[config.mk]
export PLATFORM = ihp-sg13g2
export DESIGN_NAME = mc_control
export DESIGN_NICKNAME = d
export VERILOG_FILES = /design/src/rtl/mc_pkg.sv /design/src/rtl/mc_control_alu_decode.sv /design/src/rtl/mc_control.sv
export SDC_FILE = /design/constraint.sdc
export NUM_CORES = 1
export LEC_CHECK = 0
export BUFFER_PORTS_ARGS = -buffer_cell sg13g2_buf_2
export CAP_MARGIN = 20
export CORE_MARGIN = 25
export CORE_UTILIZATION = 38
export CTS_BUF_LIST = sg13g2_buf_16
export CTS_CLUSTER_DIAMETER = 30
export DETAILED_ROUTE_END_ITERATION = 7
export GPL_ROUTABILITY_DRIVEN = 0
export MAX_ROUTING_LAYER = Metal4
export SETUP_SLACK_MARGIN = 0.3
export SYNTH_ARGS = -nofsm -noshare
export SYNTH_HDL_FRONTEND = slang
export SYNTH_SLANG_ARGS = --single-unit
[constraint.sdc]
create_clock -name clk -period 1.9 [get_ports clk]
set_input_delay 0.19 -clock clk [delete_from_list [all_inputs] [get_ports clk]]
set_output_delay 0.19 -clock clk [all_outputs]
set_load 0.005 [all_outputs]
[src/rtl/mc_pkg.sv]
// mc_pkg: state, ALU, opcode/funct and mux-select encodings for the multicycle controller
package mc_pkg;
  localparam logic [3:0] FETCH    = 4'd0;
  localparam logic [3:0] DECODE   = 4'd1;
  localparam logic [3:0] MEMADR   = 4'd2;
  localparam logic [3:0] MEMRD    = 4'd3;
  localparam logic [3:0] MEMWB    = 4'd4;
  localparam logic [3:0] MEMWR    = 4'd5;
  localparam logic [3:0] RTYPE_EX = 4'd6;
  localparam logic [3:0] RTYPE_WB = 4'd7;
  localparam logic [3:0] BEQ      = 4'd8;
  localparam logic [3:0] JUMP     = 4'd9;
  localparam logic [3:0] ADDI_EX  = 4'd10;
  localparam logic [3:0] ADDI_WB  = 4'd11;
  localparam logic [3:0] ALU_AND = 4'b0000;
  localparam logic [3:0] ALU_OR  = 4'b0001;
  localparam logic [3:0] ALU_ADD = 4'b0010;
  localparam logic [3:0] ALU_SUB = 4'b0110;
  localparam logic [3:0] ALU_SLT = 4'b0111;
  localparam logic [3:0] ALU_NOR = 4'b1100;
  localparam logic [5:0] OP_RTYPE = 6'h00;
  localparam logic [5:0] OP_LW    = 6'h23;
  localparam logic [5:0] OP_SW    = 6'h2B;
  localparam logic [5:0] OP_BEQ   = 6'h04;
  localparam logic [5:0] OP_ADDI  = 6'h08;
  localparam logic [5:0] OP_J     = 6'h02;
  localparam logic [5:0] F_ADD = 6'h20;
  localparam logic [5:0] F_SUB = 6'h22;
  localparam logic [5:0] F_AND = 6'h24;
  localparam logic [5:0] F_OR  = 6'h25;
  localparam logic [5:0] F_NOR = 6'h27;
  localparam logic [5:0] F_SLT = 6'h2A;
  localparam logic [1:0] SRCB_B    = 2'b00;
  localparam logic [1:0] SRCB_FOUR = 2'b01;
  localparam logic [1:0] SRCB_IMM  = 2'b10;
  localparam logic [1:0] SRCB_IMM2 = 2'b11;
  localparam logic [1:0] PCSRC_ALU  = 2'b00;
  localparam logic [1:0] PCSRC_OUT  = 2'b01;
  localparam logic [1:0] PCSRC_JUMP = 2'b10;
endpackage

[src/rtl/mc_control_alu_decode.sv]
// alu_decode: maps an R-type funct field to its ALU operation and a supported flag
module alu_decode
  import mc_pkg::*;
(
  input  logic [5:0] funct,
  output logic [3:0] alu_op,
  output logic       valid
);
  // unsupported functs fall back to ADD; valid=0 keeps them out of RTYPE_EX
  always_comb begin
    alu_op = funct == F_SUB ? ALU_SUB :
             funct == F_AND ? ALU_AND :
             funct == F_OR  ? ALU_OR  :
             funct == F_NOR ? ALU_NOR :
             funct == F_SLT ? ALU_SLT : ALU_ADD;
    valid  = funct inside {F_ADD, F_SUB, F_AND, F_OR, F_NOR, F_SLT};
  end
endmodule

[src/rtl/mc_control.sv]
// mc_control: Moore FSM driving ALU op, datapath enables and mux selects of a multicycle MIPS-subset CPU
module mc_control
  import mc_pkg::*;
(
  input  logic        clk,
  input  logic        rst,
  input  logic [5:0]  opcode,
  input  logic [5:0]  funct,
  input  logic        Zero,
  output logic [3:0]  ALUop,
  output logic        ALUSrcA,
  output logic [1:0]  ALUSrcB,
  output logic        IorD,
  output logic        MemRead,
  output logic        MemWrite,
  output logic        IRWrite,
  output logic        PCWrite,
  output logic        PCWriteCond,
  output logic        RegWrite,
  output logic        MemtoReg,
  output logic        RegDst,
  output logic [1:0]  PCSource,
  output logic        illegal,
  output logic [31:0] retired,
  output logic [3:0]  state
);
  logic [3:0]  state_q, state_d;
  logic [31:0] retired_q;
  logic        illegal_q;
  logic [3:0]  f_alu_op;
  logic        f_valid, legal, done;
  logic        unused_zero;
  alu_decode u_alu_decode (.funct(funct), .alu_op(f_alu_op), .valid(f_valid));
  // Zero steers the PC in the datapath only; the controller never branches on it
  assign unused_zero = Zero;
  // instruction legality and next-state selection
  always_comb begin
    legal   = opcode inside {OP_LW, OP_SW, OP_BEQ, OP_ADDI, OP_J} || (opcode == OP_RTYPE && f_valid);
    done    = state_q inside {MEMWB, MEMWR, RTYPE_WB, BEQ, JUMP, ADDI_WB};
    state_d = FETCH;
    case (state_q)
      FETCH:    state_d = DECODE;
      DECODE:   state_d = !legal                              ? FETCH    :
                          (opcode == OP_LW || opcode == OP_SW) ? MEMADR   :
                          opcode == OP_RTYPE                   ? RTYPE_EX :
                          opcode == OP_BEQ                     ? BEQ      :
                          opcode == OP_J                       ? JUMP     : ADDI_EX;
      MEMADR:   state_d = opcode == OP_LW ? MEMRD : MEMWR;
      MEMRD:    state_d = MEMWB;
      RTYPE_EX: state_d = RTYPE_WB;
      ADDI_EX:  state_d = ADDI_WB;
      default:  state_d = FETCH;
    endcase
  end
  // state, retired counter and sticky illegal flag
  always_ff @(posedge clk or posedge rst) begin
    if (rst) begin
      state_q   <= FETCH;
      retired_q <= '0;
      illegal_q <= 1'b0;
    end else begin
      state_q   <= state_d;
      retired_q <= retired_q + 32'(done);
      illegal_q <= illegal_q | (state_q == DECODE && !legal);
    end
  end
  // Moore output decode; enables are held low while reset is asserted
  always_comb begin
    ALUop       = '0;
    ALUSrcA     = 1'b0;
    ALUSrcB     = SRCB_B;
    IorD        = 1'b0;
    MemRead     = 1'b0;
    MemWrite    = 1'b0;
    IRWrite     = 1'b0;
    PCWrite     = 1'b0;
    PCWriteCond = 1'b0;
    RegWrite    = 1'b0;
    MemtoReg    = 1'b0;
    RegDst      = 1'b0;
    PCSource    = PCSRC_ALU;
    case (state_q)
      FETCH: begin
        MemRead = 1'b1;
        IRWrite = 1'b1;
        ALUSrcB = SRCB_FOUR;
        ALUop   = ALU_ADD;
        PCWrite = 1'b1;
      end
      DECODE: begin
        ALUSrcB = SRCB_IMM2;
        ALUop   = ALU_ADD;
      end
      MEMADR, ADDI_EX: begin
        ALUSrcA = 1'b1;
        ALUSrcB = SRCB_IMM;
        ALUop   = ALU_ADD;
      end
      MEMRD: begin
        MemRead = 1'b1;
        IorD    = 1'b1;
      end
      MEMWB: begin
        RegWrite = 1'b1;
        MemtoReg = 1'b1;
      end
      MEMWR: begin
        MemWrite = 1'b1;
        IorD     = 1'b1;
      end
      RTYPE_EX: begin
        ALUSrcA = 1'b1;
        ALUop   = f_alu_op;
      end
      RTYPE_WB: begin
        RegWrite = 1'b1;
        RegDst   = 1'b1;
      end
      BEQ: begin
        ALUSrcA     = 1'b1;
        ALUop       = ALU_SUB;
        PCWriteCond = 1'b1;
        PCSource    = PCSRC_OUT;
      end
      JUMP: begin
        PCWrite  = 1'b1;
        PCSource = PCSRC_JUMP;
      end
      ADDI_WB:  RegWrite = 1'b1;
      default:  ALUop = '0;
    endcase
    if (rst) begin
      MemRead     = 1'b0;
      MemWrite    = 1'b0;
      IRWrite     = 1'b0;
      PCWrite     = 1'b0;
      PCWriteCond = 1'b0;
      RegWrite    = 1'b0;
    end
  end
  assign illegal = illegal_q;
  assign retired = retired_q;
  assign state   = state_q;
endmodule

## Word-level counts from Yosys, hierarchy flattened

Index checks and enable logic that the tools add are counted.

- Add/subtract/negate cells: 1
- Multiply operators: 0
- Div/mod/pow operators: 0
- $lt $le $gt $ge: 0
- Equality and inequality tests: 22
- Shift-type cells: 0
- Multiplexer cells: 31
- Bitwise gates (word level): 1
- Reduce and logical (&&, ||, !) cells: 17

Operators with widths:

| operator | number |
|---|---|
| $eq A6 B6 Y1 const B | 8 |
| $add A32 B1 Y32 | 1 |
| $mux W4 | 7 |
| $pmux W4 S6 | 1 |
| $eq A4 B3 Y1 const B | 4 |
| $eq A4 B4 Y1 const B | 4 |
| $mux W1 | 16 |
| $pmux W4 S3 | 1 |
| $reduce_bool A6 Y1 | 2 |
| $eq A4 B2 Y1 const B | 2 |
| $reduce_or A2 Y1 | 4 |
| $reduce_or A4 Y1 | 2 |
| $eq A6 B2 Y1 const B | 1 |
| $eq A6 B3 Y1 const B | 1 |
| $eq A6 B4 Y1 const B | 1 |
| $logic_not A6 Y1 | 1 |
| $mux W3 | 2 |
| $pmux W2 S3 | 1 |
| $reduce_bool A5 Y1 | 1 |
| $eq A4 B1 Y1 const B | 1 |
| $logic_not A4 Y1 | 1 |
| $mux W2 | 2 |
| $pmux W2 S2 | 1 |
| $reduce_or A3 Y1 | 1 |
| 4 further kinds | 6 |

- Bits in registers: 37
- Bits in latches: 0
- Memory bits (writable): 0
- Bits in read-only memories: 0
- Input port bits: 15
- Output and inout bits: 55
- Logic and storage cells: 75
- Memories kept: 0

## Longest topological paths before layout

Gate-level depths: netlist of the first run.

- Depth after elaboration: 7
- Depth in mapped cells: 8
- Depth with buffers taken out: 5

## Cells and area by module

Synthesis of the first run repeated with hierarchy kept, for this count alone.

- Cells, all modules: 224
- Area, all modules: 3764.8 um^2

By module, submodules not included:

| module | times used | cells an instance | area each (um^2) | seq. area each (um^2) |
|---|---|---|---|---|
| mc_control | 1 | 207 | 3601.5 | 1812.6 |
| alu_decode | 1 | 17 | 163.3 | 0.0 |

## Worst setup path after synthesis of the first run

OpenSTA, ideal clock, no wires.

- Path kind: register -> register
- Start point: register state_q[3] (netlist: state[3])
- End point: register retired_q[26] (netlist: retired[26])
- Library setup time: 125 ps
- Arrival: 1252 ps
- Data required time: 1775 ps
- Path slack: 523 ps
- Cell stages (with the launch flop): 8
- Buffers on the path: 2
- Period minus slack after synthesis: 1377 ps
- Cell sequence: dfrbpq_1 -> buf_8 -> nand2b_2 -> a221oi_1 -> buf_2 -> nand4_1 -> nor4_1 -> xor2_1

- Word-level cells in the longest chain between the ends: 3
- Elaborated cells on any way between the ends: 8
- Classes of those cells: add/sub: 1; eq/ne: 6; reduce/logical: 1

Ends and longest elaborated chain:

| what | line | source |
|---|---|---|
| start: declaration | mc_control.sv:27 | `logic [3:0] state_q, state_d;` |
| start signal: assignment | mc_control.sv:62 | `state_q <= state_d;` |
| $eq A4 B3 Y1 / $eq A4 B4 Y1 (equally long branches) | mc_control.sv:39 | `done = state_q inside {MEMWB, MEMWR, RTYPE_WB, BEQ, JUMP, ADDI_WB};` |
| $reduce_bool A6 Y1 (*) | mc_control.sv:39 |  |
| $add A32 B1 Y32 (*) | mc_control.sv:63 | `retired_q <= retired_q + 32'(done);` |
| end signal: assignment | mc_control.sv:63 |  |
| end: declaration | mc_control.sv:28 | `logic [31:0] retired_q;` |

Mark *: on every way between the ends. The rest lies on a longest branch, timed or not.

## Worst setup path after layout of the first run

- Start point: register state_q[2] (netlist: state[2])
- End point: register retired_q[13] (netlist: retired[13])

The elaborated chain is that of the path after synthesis.

==> results by group, run 1 <==
STA
  • Clock Skews: 0.00302 ns
  • Rel. slew slack: 86.8%
  • Max-fanout violation count: 0
  • Period Utilization, post-route: 76.8%
  • Number of setup violations in the final report: 0
  • Setup tns final: 0 ns
  • RSZ-0062 raised after global routing: false
  • Tmin final: 1.46 ns
  • Max Fclk: 685 MHz
  • WHS: 0.280 ns
  • Final Slew Violations: 0
  • Tightest Pin Transition: 0.330 ns
  • Final Hold Fails: 0

Power
  • Register share of total power: 49.5%
  • Sw power: 0.431 mW
  • PD cells: 499 nW/um2
  • Leak pwr: 304 nW
  • Logic pwr share: 10.8%
  • Clock share of power: 39.7%
  • Switch share: 18.2%
  • Max VDD drop: 0.00258 V
  • Pint: 1.94 mW

Placement
  • DPL Wire Length: 6250 um
  • Port buffer count: 68

Clock network
  • Root Buffer: buf_16
  • TritonCTS Buffers: 9
  • CTS Sinks: 37
  • TritonCTS clock tree: done
  • Clock tree buffer depth: 2
  • Worst-Skew Late Latency: 0.16 ns
  • Clock Pin Slew Worst Setup and Hold Paths: 0.02 ns
  • Htree depth: 3

GRT
  • Pin count of the biggest net entering global routing: 9
  • Initial antenna violation count: 0
  • Total gr overflow: 0
  • All-Layer GR Usage: 6.92%
  • First-pass GRT wire length: 12100 um
  • Vias in the first global route: 1826

Logic synthesis
  • Post-synth top area share: 49.7%
  • Synth Area per Inst: 16.9 um2
  • Mapped Nets: 231
  • Register area share after synthesis: 49.7%
  • Synth Cell Area: 3650 um2
  • Cell count after synthesis: 216
  • Area contributors post-synth: dfrbpq_1 50%, xnor2_1 10%, nand3_1 3.5%
  • Post-synth cell types: 30
  • FF+latch count, synth: 37
  • Biggest area consumer among synthesized cells: dfrbpq_1
  • Synth Flop Type: dfrbpq_1
  • Synthesis warning total: 1

Drt
  • Total wire length: 7690 um
  • Via count: 1730
  • Post-route DRC: 0
  • Post-DR wirelength/cell: 25.0 um
  • Final ANT Viol Nets: 0
  • Initial DRC Count: 113
  • Via density: 5.64
  • First drt pass iteration count: 4

Critical path
  • R2R depth: 7
  • Worst path cell trace: nand2b_1 > a221oi_1 > buf_2 > buf_1 > nand3_1 > nor3_1 > xnor2_1
  • Req. time, crit path: 1.93 ns
  • CP max stage cell: nand2b_1
  • Crit. End Element: flip-flop
  • CP Class: reg2reg
  • Arrival @ worst endpoint: 1.49 ns
  • Critical path launch point type: flip-flop
  • Worst-path fanout max: 6
  • Critical Path Max Stage Delay: 0.21 ns

Finish
  • Share of cells above drive strength 1: 26.4%
  • Diode count: 0
  • Final net count: 321
  • Fill cell count: 550
  • Area Overhead vs Synth: 30.4%

Min path
  • Hold depth: 1
  • Hold/Removal Path Class: reg2reg

Die
  • Die Y: 148 um
  • I/O Pins: 70
  • # rows: 25
  • Die X: 148 um
  • Core Footprint: 9210 um2
  • Starting Density: 39.6%
  • Num tapcells: 0
  • Die ar.: 21900 um2

Run status
  • Status: finished clean

Run
  • Max-cap viol count: 0
-- power groups by stage --
stage	Combinational, mW	Sequential (mW)	Clock (mW)
floorplan	0.131	1.17	0
global placement	0.258	1.18	0
detailed placement	0.260	1.18	0
CTS	0.261	1.17	0.960
global route	0.290	1.18	0.985
finish	0.257	1.17	0.941
-- synthesized netlist by cell type (3+ instances only) --
library cell	n
nand3_1	14
a21oi_1	11
or2_1	8
and4_1	3
and2_1	5
nor2b_1	4
nand2_1	17
o21ai_1	11
nand2b_1	4
xor2_1	8
xnor2_1	26
nor3_1	13
nor4_1	7
and3_1	4
inv_1	12
buf_1	3
nor2_1	10
nand4_1	6
dfrbpq_1	37
-- cells in the final DEF (no fill, tap or decap), drive strengths merged --
cell,netlist,layout
inv,12,15
nor2,10,10
xor2,8,8
nand3b,1,1
nor4,7,7
or3,2,2
buf,6,94
o21ai,11,11
a221oi,1,1
a22oi,1,1
xnor2,26,26
dfrbpq,37,37
or4,2,2
nand3,14,14
nand2b,5,5
a21oi,11,11
nand4,6,6
nor2b,4,4
and4,3,3
or2,8,8
a21o,1,1
and2,5,5
and3,4,4
nor3,13,13
nand2,17,17
mux2,1,1
-- cells by family after synthesis --
kind of cell	Yosys count	synth area share (%)
and+or+nand+nor	101	26.0
AOI/OAI and AO/OA	25	6.52
buffers and inverters	18	3.68
DFF	37	49.7
xor gates and xnor gates	34	13.5
muxes	1	0.498
-- stage by stage --
stage | instance area [um2] | instances | util (%) | total power, mW | setup slack [ns]
global placement | 4290 | 292 | 46.6 | 1.44 | 0.396
floorplan | 3650 | 216 | - | 1.30 | 0.523
finish | 4750 | 307 | 51.6 | 2.37 | 0.441
global route | 4750 | 307 | 51.6 | 2.46 | 0.247
CTS | 4720 | 304 | 51.3 | 2.39 | 0.373
detailed placement | 4290 | 292 | 46.6 | 1.44 | 0.380
-- final timing paths --
check	slack (ns)	start	to
min reg2reg	0.28	retired[31]	retired[31]
max in group asynchronous	1.03	rst	retired[27]
max reg2reg	0.44	state[2]	retired[13]
min in group asynchronous	0.40	rst	state[3]
min	0.28	retired[31]	retired[31]
max	0.44	state[2]	retired[13]
-- critical path, delay by kind of cell (launching register included) --
| family | cells | cell delay [ns] |
|---|---|---|
| buffers and inverters | 2 | 0.26 |
| AND/OR/NAND/NOR | 3 | 0.56 |
| AO/OA/AOI/OAI | 1 | 0.20 |
| XOR/XNOR | 1 | 0.11 |
| flip-flops | 1 | 0.20 |
-- per-layer routing --
metal	wire [um]	GRT usage (%)	vias to the layer above	share of wire (%)
Metal4	63	0	0	0.82
Metal2	4430	13.1	761	58
Metal3	3190	7.50	15	42
Metal5	0	-	-	0
Metal1	-	-	954	-
-- final cells by class --
type | count | area (um2) | area share (%)
sequential | 37 | 1810 | 38.1
multi-input combinational | 161 | 1710 | 35.9
timing repair buffer | 85 | 744 | 15.7
clock inverter | 3 | 16.3 | 0.344
clock buffer | 9 | 408 | 8.59
inverter | 12 | 65.3 | 1.37
-- registers in the layout, indices dropped and copies added, names as in the netlist --
signal   flops
retired     32
state        4
illegal      1
-- repair_timing --
| item | 4_1_cts | 5_1_grt |
|---|---|---|
| setup endpoints to repair | 0 | 10 |
| resized for setup | 0 | 1 |
| setup buffers | 0 | 3 |
| hold buffers | 0 | 0 |
| hold endpoints to repair | 0 | 0 |
Power figures use the tool's default switching activity.
==> inputs of run 2 (changes only) <==
==> constraint.sdc (replaced) <==
create_clock -name clk -period 1.3 [get_ports clk]
set_input_delay 0.13 -clock clk [delete_from_list [all_inputs] [get_ports clk]]
set_output_delay 0.13 -clock clk [all_outputs]
set_load 0.005 [all_outputs]
==> run 2 against run 1 <==
Critical path depth decreased by 1. Wire length increased by 18%. Sequential power increased by 45%. Worst setup slack got worse by 0.38 ns. Clock power increased by 50%. Combinational power increased to 2.6 times the previous value. Total power increased by 60%. Sequential cell count unchanged. Largest power group unchanged. Highest routed layer unchanged.
==> results by group, run 2 (same netlist as run 1, synthesis figures left out) <==
Min path
  • WHS Endpoint: state[0]
  • Hold depth: 4
  • Hold/Removal Path Class: in2reg
  • Hold path start: opcode[2]

Power
  • Max VDD drop: 0.00822 V
  • PD cells: 670 nW/um2
  • Overall power: 3.79 mW
  • Leak pwr: 273 nW

Clock network
  • CTS Sinks: 37
  • TritonCTS clock tree: done
  • Worst-Skew Late Latency: 0.16 ns
  • Clock Pin Slew Worst Setup and Hold Paths: 0.02 ns
  • TritonCTS Buffers: 9
  • Htree depth: 3
  • Clock tree buffer depth: 2
  • Root Buffer: buf_16

Finish
  • Seq. cell area: 1820 um2
  • Most frequent cells in the layout: 82 x buf_2, 33 x dfrbpq_1, 32 x buf_1
  • Largest register FFs: 32
  • Most common cell after layout, fill and taps aside: buf_2
  • Diode count: 0
  • Final net count: 367
  • Area Overhead vs Synth: 55.3%
  • Fill cell count: 464
  • Multi-input logic area: 1900 um2
  • Fin cells: 357
  • Share of cells above drive strength 1: 42.3%

STA
  • Max-fanout violation count: 0
  • Max Fclk: 805 MHz
  • Final Hold Fails: 0
  • Clock Skews: 0.00490 ns
  • Number of setup violations in the final report: 0
  • RSZ-0062 raised after global routing: true
  • Tmin final: 1.24 ns
  • Rel. slew slack: 90.5%
  • Setup tns final: 0 ns
  • Period Utilization, post-route: 95.6%
  • Final Slew Violations: 0
  • Tightest Pin Transition: 0.239 ns

Placement
  • DPL Wire Length: 6330 um
  • Port buffer count: 68
  • Placed cell count: 308

GRT
  • Initial antenna violation count: 0
  • Total gr overflow: 0
  • Vias in the first global route: 1967
  • Pin count of the biggest net entering global routing: 9
  • All-Layer GR Usage: 7.57%
  • First-pass GRT wire length: 13100 um

Critical path
  • Critical Path Max Stage Delay: 0.24 ns
  • CP Class: reg2reg
  • CP max stage cell: a221oi_1
  • Worst-path fanout max: 8
  • Crit. End Element: flip-flop
  • Arrival @ worst endpoint: 1.28 ns
  • R2R depth: 6
  • R2R setup slack: 0.06 ns
  • Critical R2R Capture: retired[23]
  • Worst R2R Start: state[2]
  • Critical path launch point type: flip-flop
  • Req. time, crit path: 1.34 ns
  • Worst path cell trace: nand2b_1 > a221oi_1 > and4_1 > buf_8 > nand4_1 > xnor2_1

Drt
  • Initial DRC Count: 129
  • Via density: 5.53
  • Post-DR wirelength/cell: 25.3 um
  • Via count: 1975
  • First drt pass iteration count: 4
  • Post-route DRC: 0
  • Total wire length: 9050 um
  • Final ANT Viol Nets: 0

Die
  • Die Y: 148 um
  • # rows: 25
  • Num tapcells: 0
  • Starting Density: 39.6%
  • Die ar.: 21900 um2
  • Die X: 148 um
  • Core Footprint: 9210 um2
  • I/O Pins: 70

Run
  • Max-cap viol count: 0

Run status
  • Status: finished clean
[run 2: cell types whose count changed in the layout (fill, tap and decap cells not counted), moves of 5 or more]
cell,before,now
nand2_2,0,8
nand2_1,17,9
buf_2,70,82
nor3_2,1,10
buf_1,15,32
nor2_1,10,5
nor3_1,12,3
nor2_2,0,5
a21oi_1,11,6
a21oi_2,0,5
buf_8,0,15
[run 2: per-stage QoR]
step	hold slack (ns)	cell area, um2	setup WS [ns]	util (%)
detailed placement	0.278	4440	0.0199	48.2
floorplan	0.264	3670	-0.0642	-
global route	0.253	5660	-0.0543	61.5
global placement	0.266	4440	0.0407	48.2
finish	0.227	5660	0.0577	61.5
CTS	0.215	5240	0.0849	56.9
[run 2: routing by layer]
layer / vias to the layer above / global-route usage, % / wire [um]
Metal1: 1058 / - / -
Metal5: - / - / 0
Metal2: 865 / 14.5 / 5320
Metal4: 0 / 0 / 323
Metal3: 52 / 8.08 / 3410
[run 2: power breakdown]
group	internal (mW)	switching, mW
combinational	0.371	0.308
clock	1.02	0.390
sequential	1.65	0.0462
total	3.05	0.744
[run 2: worst max-delay path by stage]
stage,startpoint,endpoint,cells past startpoint
global placement,state[2],retired[12],6
floorplan,state[3],retired[26],7
global route,state[3],retired[11],7
finish,state[2],retired[23],6
detailed placement,state[2],retired[12],6
CTS,state[2],retired[12],7
[run 2: what timing repair did]
item,in CTS,in global routing
setup endpoints to repair,48,51
pin swaps,13,13
hold buffers,0,0
setup buffers,18,15
resized for setup,37,45
[run 2: layout make-up]
| cell class | instances | share of cell area (%) |
|---|---|---|
| multi-input combinational | 161 | 33.6 |
| sequential | 37 | 32.2 |
| clock inverter | 7 | 0.673 |
| timing repair buffer | 131 | 25.1 |
| inverter | 12 | 1.22 |
| clock buffer | 9 | 7.21 |
[run 2: critical path, delay by kind of cell (launching register included)]
kind | cells | cell delay (ns)
XOR/XNOR | 1 | 0.11
buffers and inverters | 1 | 0.11
AND/OR/NAND/NOR | 3 | 0.48
AO/OA/AOI/OAI | 1 | 0.24
flip-flops | 1 | 0.19
